## src/rtl/cue_aim_pkg.sv

```systemverilog
// Shared types and Q1.6 direction tables for the cue sight controller.
package cue_aim_pkg;

   typedef enum logic [1:0] {
      ST_IDLE   = 2'd0,
      ST_AIM    = 2'd1,
      ST_CHARGE = 2'd2,
      ST_WAIT   = 2'd3
   } aim_state_t;

   // Fixed-point shift for the Q1.6 direction values
   localparam int Q_SHIFT = 6;

   // round(64*cos(2*pi*k/64)), clipped to the signed 8-bit range 63..-64
   localparam logic signed [7:0] COS_LUT [64] = '{
       8'sd63,  8'sd63,  8'sd63,  8'sd61,  8'sd59,  8'sd56,  8'sd53,  8'sd49,
       8'sd45,  8'sd41,  8'sd36,  8'sd30,  8'sd24,  8'sd19,  8'sd12,   8'sd6,
        8'sd0,  -8'sd6, -8'sd12, -8'sd19, -8'sd24, -8'sd30, -8'sd36, -8'sd41,
      -8'sd45, -8'sd49, -8'sd53, -8'sd56, -8'sd59, -8'sd61, -8'sd63, -8'sd64,
      -8'sd64, -8'sd64, -8'sd63, -8'sd61, -8'sd59, -8'sd56, -8'sd53, -8'sd49,
      -8'sd45, -8'sd41, -8'sd36, -8'sd30, -8'sd24, -8'sd19, -8'sd12,  -8'sd6,
        8'sd0,   8'sd6,  8'sd12,  8'sd19,  8'sd24,  8'sd30,  8'sd36,  8'sd41,
       8'sd45,  8'sd49,  8'sd53,  8'sd56,  8'sd59,  8'sd61,  8'sd63,  8'sd63
   };

   // round(64*sin(2*pi*k/64)), same clipping; +Y is screen-down
   localparam logic signed [7:0] SIN_LUT [64] = '{
        8'sd0,   8'sd6,  8'sd12,  8'sd19,  8'sd24,  8'sd30,  8'sd36,  8'sd41,
       8'sd45,  8'sd49,  8'sd53,  8'sd56,  8'sd59,  8'sd61,  8'sd63,  8'sd63,
       8'sd63,  8'sd63,  8'sd63,  8'sd61,  8'sd59,  8'sd56,  8'sd53,  8'sd49,
       8'sd45,  8'sd41,  8'sd36,  8'sd30,  8'sd24,  8'sd19,  8'sd12,   8'sd6,
        8'sd0,  -8'sd6, -8'sd12, -8'sd19, -8'sd24, -8'sd30, -8'sd36, -8'sd41,
      -8'sd45, -8'sd49, -8'sd53, -8'sd56, -8'sd59, -8'sd61, -8'sd63, -8'sd64,
      -8'sd64, -8'sd64, -8'sd63, -8'sd61, -8'sd59, -8'sd56, -8'sd53, -8'sd49,
      -8'sd45, -8'sd41, -8'sd36, -8'sd30, -8'sd24, -8'sd19, -8'sd12,  -8'sd6
   };

endpackage

```

## src/rtl/cue_dir_lut.sv

```systemverilog
// Angle to unit-direction lookup; coarser angle resolutions stride the 64-entry tables.
module cue_dir_lut
   import cue_aim_pkg::*;
#(
   parameter int ANGLE_BITS = 5
) (
   input  logic [ANGLE_BITS-1:0] angle,
   output logic signed [7:0]     cos_val,
   output logic signed [7:0]     sin_val
);

   logic [5:0] idx;

   assign idx     = 6'(angle) << (6 - ANGLE_BITS);
   assign cos_val = COS_LUT[idx];
   assign sin_val = SIN_LUT[idx];

endmodule

```

## src/rtl/cue_aim_ctrl.sv

```systemverilog
// Cue sight placement, angle control and shot launch, advanced once per video frame.
//
// state     | meaning
// ----------+-----------------------------------------------------------
// ST_IDLE   | sight hidden, waiting for all balls to stop
// ST_AIM    | sight shown, left/right rotate it, Enter starts charging
// ST_CHARGE | sight shown, power ramps while Enter is held
// ST_WAIT   | shot launched, waiting for motion or the frame timeout
module cue_aim_ctrl
   import cue_aim_pkg::*;
#(
   parameter int W             = 11,
   parameter int ANGLE_BITS    = 5,
   parameter int RADIUS        = 40,
   parameter int CENTER_OFS    = 12,
   parameter int RESET_X       = 440,
   parameter int RESET_Y       = 224,
   parameter int POWER_BITS    = 6,
   parameter int POWER_STEP    = 2,
   parameter int POWER_MAX     = 63,
   parameter int REPEAT_FRAMES = 4,
   parameter int WAIT_TIMEOUT  = 30
) (
   input  logic                  clk,
   input  logic                  resetN,
   input  logic                  startOfFrame,
   input  logic                  stop0,
   input  logic                  keyLeft,
   input  logic                  keyRight,
   input  logic                  keyEnter,
   input  logic signed [W-1:0]   topLeftX_WhiteBall,
   input  logic signed [W-1:0]   topLeftY_WhiteBall,
   output logic signed [W-1:0]   topLeftX,
   output logic signed [W-1:0]   topLeftY,
   output logic                  sightVisible,
   output logic                  shotValid,
   output logic signed [7:0]     shotDirX,
   output logic signed [7:0]     shotDirY,
   output logic [POWER_BITS-1:0] shotPower
);

   localparam int RW  = $clog2(REPEAT_FRAMES + 1);
   localparam int WTW = $clog2(WAIT_TIMEOUT + 1);
   localparam int PW1 = POWER_BITS + 1;

   localparam logic [RW-1:0]         REP_LOAD  = RW'(REPEAT_FRAMES - 1);
   localparam logic [WTW-1:0]        WAIT_LOAD = WTW'(WAIT_TIMEOUT - 1);
   localparam logic signed [15:0]    RAD16     = 16'(RADIUS);

   aim_state_t            state, state_n;
   logic [ANGLE_BITS-1:0] angle, angle_n;
   logic [RW-1:0]         rep_cnt, rep_n;
   logic [WTW-1:0]        wait_cnt, wait_n;
   logic [POWER_BITS-1:0] power, power_n;
   logic [PW1-1:0]        pwr_sum;

   logic signed [W-1:0]   x_n, y_n, pos_x, pos_y;
   logic                  vis_n, valid_n;
   logic signed [7:0]     dirx_n, diry_n;
   logic [POWER_BITS-1:0] spow_n;

   logic signed [7:0]     lut_cos, lut_sin;
   logic signed [15:0]    prod_x, prod_y;

   // Direction follows the next angle so a step shows up in the same frame's sight
   cue_dir_lut #(
      .ANGLE_BITS (ANGLE_BITS)
   ) u_dir_lut (
      .angle   (angle_n),
      .cos_val (lut_cos),
      .sin_val (lut_sin)
   );

   assign prod_x  = 16'(lut_cos) * RAD16;
   assign prod_y  = 16'(lut_sin) * RAD16;
   assign pos_x   = topLeftX_WhiteBall + W'(CENTER_OFS) + W'(prod_x >>> Q_SHIFT);
   assign pos_y   = topLeftY_WhiteBall + W'(CENTER_OFS) + W'(prod_y >>> Q_SHIFT);
   assign pwr_sum = {1'b0, power} + PW1'(POWER_STEP);

   // Angle stepping with auto-repeat; only a single held key in AIM steps the angle
   always_comb begin
      angle_n = angle;
      rep_n   = rep_cnt;
      if (startOfFrame) begin
         if (state == ST_AIM && stop0 && !keyEnter && (keyLeft ^ keyRight)) begin
            if (rep_cnt == '0) begin
               angle_n = keyRight ? angle + ANGLE_BITS'(1) : angle - ANGLE_BITS'(1);
               rep_n   = REP_LOAD;
            end else begin
               rep_n = rep_cnt - RW'(1);
            end
         end else begin
            rep_n = '0;
         end
      end
   end

   // Next-state, power, wait timer and registered-output values
   always_comb begin
      state_n = state;
      power_n = power;
      wait_n  = wait_cnt;
      x_n     = topLeftX;
      y_n     = topLeftY;
      vis_n   = sightVisible;
      valid_n = 1'b0;
      dirx_n  = shotDirX;
      diry_n  = shotDirY;
      spow_n  = shotPower;
      if (startOfFrame) begin
         case (state)
            ST_IDLE: begin
               if (stop0) state_n = ST_AIM;
            end
            ST_AIM: begin
               if (!stop0) begin
                  state_n = ST_IDLE;
                  power_n = '0;
               end else if (keyEnter) begin
                  state_n = ST_CHARGE;
                  power_n = POWER_BITS'(POWER_STEP);
               end
            end
            ST_CHARGE: begin
               if (!stop0) begin
                  state_n = ST_IDLE;
                  power_n = '0;
               end else if (!keyEnter) begin
                  state_n = ST_WAIT;
                  valid_n = 1'b1;
                  dirx_n  = lut_cos;
                  diry_n  = lut_sin;
                  spow_n  = power;
                  power_n = '0;
                  wait_n  = WAIT_LOAD;
               end else if (pwr_sum > PW1'(POWER_MAX)) begin
                  power_n = POWER_BITS'(POWER_MAX);
               end else begin
                  power_n = pwr_sum[POWER_BITS-1:0];
               end
            end
            ST_WAIT: begin
               // Timeout stops a zero-motion shot from parking the controller here
               if (!stop0 || wait_cnt == '0) begin
                  state_n = ST_IDLE;
               end else begin
                  wait_n = wait_cnt - WTW'(1);
               end
            end
            default: state_n = ST_IDLE;
         endcase
         vis_n = (state_n == ST_AIM) || (state_n == ST_CHARGE);
         if (vis_n) begin
            x_n = pos_x;
            y_n = pos_y;
         end
      end
   end

   // State and output registers
   always_ff @(posedge clk or negedge resetN) begin
      if (!resetN) begin
         state        <= ST_IDLE;
         angle        <= '0;
         rep_cnt      <= '0;
         wait_cnt     <= '0;
         power        <= '0;
         topLeftX     <= W'(RESET_X);
         topLeftY     <= W'(RESET_Y);
         sightVisible <= 1'b0;
         shotValid    <= 1'b0;
         shotDirX     <= '0;
         shotDirY     <= '0;
         shotPower    <= '0;
      end else begin
         state        <= state_n;
         angle        <= angle_n;
         rep_cnt      <= rep_n;
         wait_cnt     <= wait_n;
         power        <= power_n;
         topLeftX     <= x_n;
         topLeftY     <= y_n;
         sightVisible <= vis_n;
         shotValid    <= valid_n;
         shotDirX     <= dirx_n;
         shotDirY     <= diry_n;
         shotPower    <= spow_n;
      end
   end

endmodule

```

## config.mk

```make
export PLATFORM = ihp-sg13g2
export DESIGN_NAME = cue_aim_ctrl
export DESIGN_NICKNAME = d
export VERILOG_FILES = /design/src/rtl/cue_aim_pkg.sv /design/src/rtl/cue_dir_lut.sv /design/src/rtl/cue_aim_ctrl.sv
export SDC_FILE = /design/constraint.sdc
export NUM_CORES = 1
export LEC_CHECK = 0
export BUFFER_PORTS_ARGS = -buffer_cell sg13g2_buf_2
export CORE_MARGIN = 20
export CORE_UTILIZATION = 62
export DETAILED_ROUTE_END_ITERATION = 6
export PLACE_DENSITY_LB_ADDON = 0.1
export SLEW_MARGIN = 20
export SYNTH_ARGS = -nofsm -noshare
export SYNTH_HDL_FRONTEND = slang
export SYNTH_SLANG_ARGS = --single-unit
```

## constraint.sdc

```tcl
create_clock -name clk -period 8.7 [get_ports clk]
set_input_delay 1.74 -clock clk [delete_from_list [all_inputs] [get_ports clk]]
set_output_delay 1.74 -clock clk [all_outputs]
set_load 0.02 [all_outputs]
```

==> flow_summary.json, run 1 <==
{
  "cts.sinks": 65,
  "setup_violations": 0,
  "crit_top_cell": "buf_1",
  "first_pass_iters": 5,
  "finalClockSkew_ps": 5.723,
  "root_buffer": "buf_4",
  "worst_slack_ps": 3878,
  "die_h_um": 168.4,
  "critPathMaxFanout": 8,
  "nets": 898,
  "worstSetupEndpointType": "flop",
  "fmax_mhz": 207.4,
  "drive_gt1_share_pct": 12.81,
  "critical_path.startpoint_type": "input port",
  "vias": 6042,
  "max-vdd-ir-drop_uv": 5817,
  "grt_pass1_wl_um": 36010,
  "min_to": "rep_cnt[2]",
  "fin_crit_sh_pct": 55.42,
  "diodes": 0,
  "clk_path_buf_depth": 2,
  "cp.arrival_ps": 5030,
  "holdPathStages": 1,
  "synth_top_area_cell": "dfrbpq_1",
  "clk-insertion-delay-late_ps": 330,
  "seq_area_frac_synth_pct": 31.15,
  "rsz0062_at_grt": "no",
  "fin_area_sq_um": 11220,
  "ant_nets": 0,
  "dp_cells": 850,
  "numCtsBuffers": 17,
  "worst_pin_slew_ps": 405.2,
  "areaGrowthSynthToFinish_pct": 9.742,
  "cts_tree": "built",
  "critical_path_depth": 20,
  "grt.total_usage_pct": 10.64,
  "cp_top_family": "simple AND/OR/NAND/NOR gates",
  "path_class": "input port to flop",
  "max_stage_delay_ps": 310,
  "r2r_start": "state[0]",
  "htreeDepth": 4,
  "grt_overflow": 0,
  "violations": "fanout limit",
  "cts.repair.resized": 0,
  "hold_violations": 0,
  "crit_buf_inv": 6,
  "synth_nets": 808,
  "power.density_nw_per_um2": 165.3,
  "hold_path.startpoint": "rep_cnt[2]",
  "status": "finished with violations",
  "reg2reg_to": "topLeftX[6]",
  "maxCapViolations": 0,
  "final_cells": 882,
  "hold_class": "flop to flop",
  "clk_pin_slew_ps": 30,
  "hold_buffers": 0,
  "p_leak_nw": 354.4,
  "ios": 75,
  "place.gp.congestion": 0.5020,
  "grt_pass1_vias": 5734,
  "hpwlAfterDp_um": 17510,
  "synth_top_area_share_pct": 31.15,
  "avgSynthCellArea_sq_um": 13.12,
  "period_minus_slack_ps": 4822,
  "synth_area_leaders": "dfrbpq_1, o21ai_1, nand2_1, xnor2_1, nand3_1",
  "die_w_um": 168.4,
  "slowest_stage": "a221oi_1",
  "syn_area_sq_um": 10220,
  "place_area_sq_um": 10750,
  "drt-total-wl_um": 22110,
  "path_cells": "buf_2 > nor2b_2 > nand3_1 > buf_1 > or4_1 > and2_1 > inv_2 > buf_1 > buf_1 > buf_1 > mux2_1 > mux2_1 > a21o_1 > a21o_1 > nand2_1 > a221oi_1 > a22oi_1 > nor4_2 > xnor2_1 > o21ai_1",
  "initialDrtViolationCount": 573,
  "crit_required_ps": 8900,
  "fill_cells": 814,
  "yosysWarningCount": 1,
  "postSynthCellCount": 779,
  "fanout_violations": 1,
  "final_core_util_pct": 70.19,
  "synth_cell_types": 38,
  "drc_errors": 0,
  "io_buffers": 74,
  "start_util_pct": 63.95,
  "fin_setup_tns_ps": 0,
  "cts_setup_buffers": 0,
  "final_max_slew_viol_count": 0,
  "coreArea_sq_um": 15990,
  "antenna_found_initial": 0,
  "row_count": 33,
  "synth_seq_cells": 65,
  "r2r_setup_slack_ps": 5070,
  "nWellTaps": 0,
  "drt-wirelength-per-cell_um": 25.07,
  "vias_per_cell": 6.850,
  "rr_worst_depth": 19,
  "fp.dieArea_sq_um": 28360,
  "slew_headroom_pct": 83.84,
  "place_ws_ps": 3621,
  "grt_max_degree": 17
}
[report_power, final]
part / total, W / internal (W) / switching (W)
combinational: 0.00103 / 0.000391 / 0.000641
sequential: 0.000583 / 0.000540 / 0.0000435
clock: 0.000240 / 0.000144 / 0.0000956
[flip-flops by register name, indices dropped and copies added (netlist names), 2 cells and up]
| name | count |
|---|---|
| power | 6 |
| topLeftX | 11 |
| rep_cnt | 3 |
| topLeftY | 11 |
| shotPower | 6 |
| angle | 5 |
| state | 2 |
| shotDirX | 7 |
| shotDirY | 7 |
| wait_cnt | 5 |
[per-stage QoR]
stage          hold slack (ps)  total power, W
6_report                 273.0        0.001855
3_5_place_dp             266.5        0.001602
5_1_grt                  288.6        0.001982
3_3_place_gp             263.9        0.001566
4_1_cts                  279.0        0.001850
2_1_floorplan            254.5        0.001371
[cells in the mapped netlist (all sizes together)]
cell type	count
a221oi	22
and3	8
mux2	20
or3	3
nor3	21
a22oi	16
or2	7
nand2b	12
and2	22
and4	3
o21ai	83
inv	41
or4	7
a21o	15
nor4	21
buf	69
nand3b	7
a21oi	51
nor2	47
nand4	26
nand2	101
mux4	1
nand3	48
nor2b	20
xor2	7
xnor2	36
dfrbpq	65
[layout by cell type, fill, tap and decap left out, types with 2 or more instances in the layout]
| cell type | instances |
|---|---|
| nand3b_1 | 7 |
| or3_1 | 3 |
| nand2_1 | 99 |
| nand4_1 | 26 |
| buf_8 | 16 |
| nor4_1 | 16 |
| nand3_1 | 48 |
| nor4_2 | 5 |
| inv_1 | 53 |
| o21ai_1 | 83 |
| a21o_1 | 15 |
| or2_1 | 7 |
| and3_1 | 7 |
| buf_2 | 74 |
| dfrbpq_1 | 65 |
| mux2_1 | 20 |
| xor2_1 | 7 |
| nor2_1 | 45 |
| or4_1 | 7 |
| nand2_2 | 2 |
| and4_1 | 3 |
| a221oi_1 | 22 |
| a21oi_1 | 47 |
| nor2_2 | 2 |
| a21oi_2 | 4 |
| nand2b_1 | 12 |
| nor2b_1 | 18 |
| xnor2_1 | 36 |
| and2_1 | 22 |
| nor3_2 | 3 |
| nor2b_2 | 2 |
| nor3_1 | 18 |
| buf_1 | 66 |
| inv_2 | 3 |
| a22oi_1 | 16 |
[worst max path at each step]
stage               slack [ps]     start           end
CTS                       3970     stop0   topLeftX[6]
global placement          3790     stop0  topLeftY[10]
global route              3680     stop0   topLeftX[6]
floorplan                 4570  keyRight   topLeftX[9]
detailed placement        3620     stop0  topLeftY[10]
finish                    3880     stop0   topLeftX[6]
[cell type report]
cell class | instances | area [sq um] | share of cell area, %
Clock buffer | 17 | 391.9 | 3.493
Timing Repair Buffer | 140 | 1150 | 10.25
Clock inverter | 15 | 81.65 | 0.7277
Sequential cell | 65 | 3184 | 28.38
Multi-Input combinational cell | 604 | 6183 | 55.11
Inverter | 41 | 228.6 | 2.038
[routing by layer]
metal	up-vias	global-route usage, %	part of all wire (%)	wire length, um
Metal1	2982	-	-	-
Metal2	2727	28.34	51	11200
Metal3	329	15.59	42	9344
Metal4	4	0.1290	6.9	1523
Metal5	-	0.07471	0.22	48
[logic make-up after synthesis]
logic type      share of synthesized area (%)
flops                                   31.15
compound gates                          18.79
buf+inv                                 8.377
mux                                     3.922
simple gates                            31.66
xor+xnor                                6.105
(Power assumes the default switching activity.)
==> run 2, diff against run 1 <==
--- a/config.mk
+++ b/config.mk
@@ -7,7 +7,7 @@
 export LEC_CHECK = 0
 export BUFFER_PORTS_ARGS = -buffer_cell sg13g2_buf_2
 export CORE_MARGIN = 20
-export CORE_UTILIZATION = 62
+export CORE_UTILIZATION = 61
 export DETAILED_ROUTE_END_ITERATION = 6
 export PLACE_DENSITY_LB_ADDON = 0.1
 export SLEW_MARGIN = 20
==> constraint.sdc (replaced) <==
create_clock -name clk -period 5 [get_ports clk]
set_input_delay 1 -clock clk [delete_from_list [all_inputs] [get_ports clk]]
set_output_delay 1 -clock clk [all_outputs]
set_load 0.02 [all_outputs]
==> run 2 against run 1 <==
The flow still finishes with violations (fanout limit). Via count shrank 0.31%. Die area rose by 1.3%. Sequential share of layout area barely moved. Clock skew decreased by 1.2 ps. Sequential power is 73% higher. Final area is 0.13% higher. First-iteration DRC count down 12%. Cell count is 0.23% higher.
==> flow_summary.json, run 2 (synthesized netlist as in run 1, its figures left out) <==
{
  "final_cells": 884,
  "worst_slack_ps": 1077,
  "first_pass_iters": 6,
  "wl_metal4_um": 1397,
  "endpoint": "topLeftY[8]",
  "reg2reg_to": "topLeftY[8]",
  "io_buffers": 74,
  "crit_required_ps": 5210,
  "finalClockSkew_ps": 4.512,
  "wl_metal3_um": 9456,
  "start_util_pct": 63.48,
  "reg.largest.list": "topLeftX x11, topLeftY x11",
  "grt_pass1_vias": 5760,
  "final_common_cell": "nand2_1",
  "violations": "fanout limit",
  "drc_errors": 0,
  "dp_cells": 852,
  "fmax_mhz": 254.9,
  "row_count": 33,
  "nets": 900,
  "place_ws_ps": 804.0,
  "ant_nets": 0,
  "max-vdd-ir-drop_uv": 4489,
  "rsz0062_at_grt": "no",
  "grt_max_degree": 17,
  "worstSetupEndpointType": "flop",
  "cts_setup_buffers": 0,
  "antenna_found_initial": 0,
  "coreArea_sq_um": 16110,
  "clk-insertion-delay-late_ps": 330,
  "path_class": "input port to flop",
  "metal2Wirelength_um": 11490,
  "maxCapViolations": 0,
  "vias_per_cell": 6.813,
  "vias": 6023,
  "r2r_start": "state[0]",
  "cp.arrival_ps": 4130,
  "grt_pass1_wl_um": 36030,
  "r2r_setup_slack_ps": 1550,
  "grt.total_usage_pct": 10.53,
  "crit_path_start": "stop0",
  "drive_gt1_share_pct": 12.78,
  "die_w_um": 169.5,
  "areaGrowthSynthToFinish_pct": 9.885,
  "period_minus_slack_ps": 3923,
  "critPathMaxFanout": 8,
  "fin_setup_tns_ps": 0,
  "die_h_um": 169.5,
  "fp.dieArea_sq_um": 28720,
  "fanout_violations": 1,
  "diodes": 0,
  "drt-wirelength-per-cell_um": 25.32,
  "setup_violations": 0,
  "power.density_nw_per_um2": 286.9,
  "nWellTaps": 0,
  "hold_violations": 0,
  "dr.max_layer_used": "Metal5",
  "grt_overflow": 0,
  "clk_pin_slew_ps": 30,
  "critical_path.startpoint_type": "input port",
  "worst_pin_slew_ps": 470.6,
  "hold_class": "flop to flop",
  "place.gp.congestion": 0.5113,
  "root_buffer": "buf_4",
  "p_leak_nw": 366.1,
  "total_power_w": 0.003223,
  "cts.sinks": 65,
  "ios": 75,
  "slew_headroom_pct": 81.23,
  "hold_buffers": 0,
  "numCtsBuffers": 17,
  "hpwlAfterDp_um": 17910,
  "fin_crit_sh_pct": 78.46,
  "mostFrequentLayoutCells": "nand2_1, o21ai_1, buf_2",
  "drt-total-wl_um": 22380,
  "fill_cells": 819,
  "htreeDepth": 4,
  "cts_tree": "built",
  "rr_worst_depth": 18,
  "clk_path_buf_depth": 2,
  "final_max_slew_viol_count": 0,
  "status": "finished with violations",
  "cts.repair.resized": 0,
  "initialDrtViolationCount": 502
}
run 2: cell type report:
class | instances | area (sq um) | share of cell area [%]
Multi-Input combinational cell | 604 | 6183 | 55.04
Sequential cell | 65 | 3184 | 28.34
Timing Repair Buffer | 142 | 1165 | 10.37
Clock buffer | 17 | 391.9 | 3.488
Inverter | 41 | 228.6 | 2.035
Clock inverter | 15 | 81.65 | 0.7267
run 2: worst max-delay path, stage by stage:
cell and delay [ps]:
buf_2 90, nor2b_2 170, nand3_1 220, buf_1 200
or4_1 270, and2_1 160, inv_2 100, buf_1 180
buf_1 200, o21ai_1 120, a221oi_1 200, a21oi_2 170
or2_1 150, nor3_1 180, a21oi_1 190, nor3_2 190
nor3_1 90, nor4_1 140, nand3b_1 100
run 2: power by group:
| part | switching, W | total (W) | internal [W] |
|---|---|---|---|
| sequential | 0.0000741 | 0.00101 | 0.000939 |
| combinational | 0.00111 | 0.00179 | 0.000681 |
| clock | 0.000168 | 0.000417 | 0.000250 |
| total | 0.00135 | 0.00322 | 0.00187 |
run 2: how the worst min path moves through the flow:
stage | from | end | slack, ps | cells after the start
after CTS | rep_cnt[2] | rep_cnt[2] | 280 | 1
final | rep_cnt[2] | rep_cnt[2] | 280 | 1
after detailed placement | rep_cnt[2] | rep_cnt[2] | 270 | 1
after global routing | rep_cnt[2] | rep_cnt[2] | 310 | 1
after global placement | rep_cnt[2] | rep_cnt[2] | 260 | 1
after floorplan | rep_cnt[2] | rep_cnt[2] | 250 | 1
run 2: through the flow:
step           hold WS, ps  util (%)  instance area [sq um]
6_report             280.6     69.75                  11230
5_1_grt              306.0     69.75                  11230
4_1_cts              281.4     69.75                  11230
3_5_place_dp         272.4     66.81                  10760
3_3_place_gp         263.8     66.81                  10760
2_1_floorplan        254.5         -                  10220
run 2: per-layer routing:
metal   GRT usage, %  vias up
Metal2         27.98     2754
Metal4        0.3050        9
Metal5             0        -
Metal3         15.43      276
Metal1             -     2984
==> run 3, diff against run 2 <==
--- a/config.mk
+++ b/config.mk
@@ -5,9 +5,10 @@
 export SDC_FILE = /design/constraint.sdc
 export NUM_CORES = 1
 export LEC_CHECK = 0
+export ABC_AREA = 1
 export BUFFER_PORTS_ARGS = -buffer_cell sg13g2_buf_2
 export CORE_MARGIN = 20
-export CORE_UTILIZATION = 61
+export CORE_UTILIZATION = 53
 export DETAILED_ROUTE_END_ITERATION = 6
 export PLACE_DENSITY_LB_ADDON = 0.1
 export SLEW_MARGIN = 20
==> constraint.sdc (replaced) <==
create_clock -name clk -period 3.3 [get_ports clk]
set_input_delay 0.66 -clock clk [delete_from_list [all_inputs] [get_ports clk]]
set_output_delay 0.66 -clock clk [all_outputs]
set_load 0.02 [all_outputs]
==> run 3 against run 2 <==
The flow still finishes with violations (fanout limit). Synthesized area fell by 19%. Final area down 1.6%. Critical path depth increased by 12. Largest cell class unchanged. Register-to-register slack got worse by 1400 ps. Setup slack worse by 1000 ps. Clock-buffer cell count did not move. Synthesized cell count fell by 20%. Sequential cell count did not move. Critical path type unchanged. Core utilization up 3.8 points. Highest routed layer is now Metal4. Via count fell by 16%.
==> flow_summary.json, run 3 <==
{
  "mostFrequentLayoutCells": "buf_1, nand2_1, buf_2",
  "fp.dieArea_sq_um": 27110,
  "cts_tree": "built",
  "nWellTaps": 0,
  "coreArea_sq_um": 15040,
  "r2r_setup_slack_ps": 170,
  "antenna_found_initial": 0,
  "clk_path_buf_depth": 2,
  "period_minus_slack_ps": 3247,
  "numCtsBuffers": 17,
  "hold_violations": 0,
  "final_max_slew_viol_count": 0,
  "grt_overflow": 0,
  "avgSynthCellArea_sq_um": 13.13,
  "yosysWarningCount": 1,
  "io_buffers": 74,
  "die_h_um": 164.7,
  "clk-insertion-delay-late_ps": 330,
  "place.gp.congestion": 0.5045,
  "worst_pin_slew_ps": 479.9,
  "final_common_cell": "buf_1",
  "grt.total_usage_pct": 8.520,
  "die_w_um": 164.7,
  "critical_path.startpoint_type": "input port",
  "htreeDepth": 4,
  "rr_worst_depth": 30,
  "clk_pin_slew_ps": 30,
  "ant_nets": 0,
  "synth_seq_cells": 65,
  "fin_crit_sh_pct": 98.39,
  "drt-wirelength-per-cell_um": 19.33,
  "synth_top_area_share_pct": 38.67,
  "nets": 944,
  "reg2reg_to": "topLeftY[4]",
  "setup_violations": 0,
  "min_to": "rep_cnt[2]",
  "slew_headroom_pct": 80.86,
  "hold_path.startpoint": "rep_cnt[2]",
  "seq_area_frac_synth_pct": 38.67,
  "maxCapViolations": 0,
  "syn_area_sq_um": 8236,
  "worstSetupEndpointType": "flop",
  "row_count": 32,
  "rsz0062_at_grt": "yes",
  "critPathMaxFanout": 7,
  "hold_class": "flop to flop",
  "violations": "fanout limit",
  "hpwlAfterDp_um": 13450,
  "path_class": "input port to flop",
  "diodes": 0,
  "crit_top_cell": "buf_1",
  "place_ws_ps": -224.5,
  "synth_top_area_cell": "dfrbpq_1",
  "grt_max_degree": 17,
  "fmax_mhz": 308.0,
  "synth_nets": 656,
  "drive_gt1_share_pct": 22.52,
  "ios": 75,
  "fin_area_sq_um": 11060,
  "status": "finished with violations",
  "place_area_sq_um": 9898,
  "vias_per_cell": 5.429,
  "grt_pass1_vias": 4657,
  "max_stage_delay_ps": 170,
  "areaGrowthSynthToFinish_pct": 34.28,
  "drc_errors": 0,
  "cts.sinks": 65,
  "fanout_violations": 1,
  "vias": 5038,
  "crit_required_ps": 3500,
  "synth_top_flop_cell": "dfrbpq_1",
  "r2r_start": "state[0]",
  "first_pass_iters": 4,
  "synth_commonest_cells": "nand2_1, nor2_1, dfrbpq_1",
  "initialDrtViolationCount": 240,
  "slowest_stage": "nand3_1",
  "drt-total-wl_um": 17930,
  "fill_cells": 708,
  "root_buffer": "buf_4",
  "hold_buffers": 0,
  "worst_slack_ps": 53.03,
  "postSynthCellCount": 627,
  "final_core_util_pct": 73.54,
  "synth_area_leaders": "dfrbpq_1, nand2_1, nor2_1, xnor2_1, a21oi_1",
  "holdPathStages": 2,
  "finalClockSkew_ps": 3.373,
  "synth_most_common_cell": "nand2_1",
  "start_util_pct": 54.77,
  "reg.largest.list": "topLeftX x11, topLeftY x11",
  "cp.arrival_ps": 3450,
  "synth_cell_types": 33,
  "grt_pass1_wl_um": 27140
}
run 3: cell count changes in the layout (fill, tap and decap cells not counted), sizes merged, moves of 22 or more:
cell and delta:
nand2 +50, nand4 -24, buf +146, inv +22, o21ai -58, nor2 +31
run 3: worst max-delay path by stage:
stage / end / start / cells past startpoint
2_1_floorplan: topLeftX[10] / keyRight / 34
3_3_place_gp: topLeftY[10] / stop0 / 34
3_5_place_dp: topLeftY[9] / keyRight / 33
4_1_cts: topLeftY[9] / keyRight / 33
5_1_grt: topLeftY[10] / keyLeft / 37
6_report: topLeftY[4] / keyLeft / 31
run 3: per-layer routing:
| layer | up-vias | wire (um) | GRT usage, % |
|---|---|---|---|
| Metal4 | 0 | 1049 | 0.1869 |
| Metal3 | 176 | 6807 | 12.65 |
| Metal1 | 2656 | - | - |
| Metal2 | 2206 | 10080 | 22.40 |
| Metal5 | - | 0 | 0 |
run 3: cells by family after synthesis:
group                  share of synthesized area [%]
AO/OA/AOI/OAI                                  10.59
XOR/XNOR                                       7.755
buffers and inverters                          6.764
flip-flops                                     38.67
multiplexers                                   2.203
AND/OR/NAND/NOR                                34.02
run 3: repair_timing:
action | 4_1_cts | 5_1_grt
endpoints found under the setup margin | 0 | 8
setup buffers | 0 | 58
resized for setup | 0 | 64
run 3: final cells by class:
class	count	area [sq um]	share of cell area, %
Clock buffer	17	391.9	3.544
Inverter	63	362.9	3.281
Sequential cell	65	3184	28.79
Clock inverter	15	81.65	0.7383
Multi-Input combinational cell	480	4694	42.44
Timing Repair Buffer	288	2344	21.20
run 3: critical path: cells and delay by family:
kind	cells	cell delay [ps]
buf+inv	14	1120
xor+xnor	5	680
compound gates	3	190
simple gates	9	800
run 3: metrics by stage:
stage	std cells	hold WS (ps)	setup TNS [ps]
6_report	928	277.4	0
5_1_grt	928	293.1	-1132
4_1_cts	871	281.1	0
3_5_place_dp	839	268.3	-1181
3_3_place_gp	839	266.5	-273.5
2_1_floorplan	627	252.7	0
Power of run 3 is not shown: default switching activity piles up to over one toggle a cycle in this logic, so the estimate is an artifact.
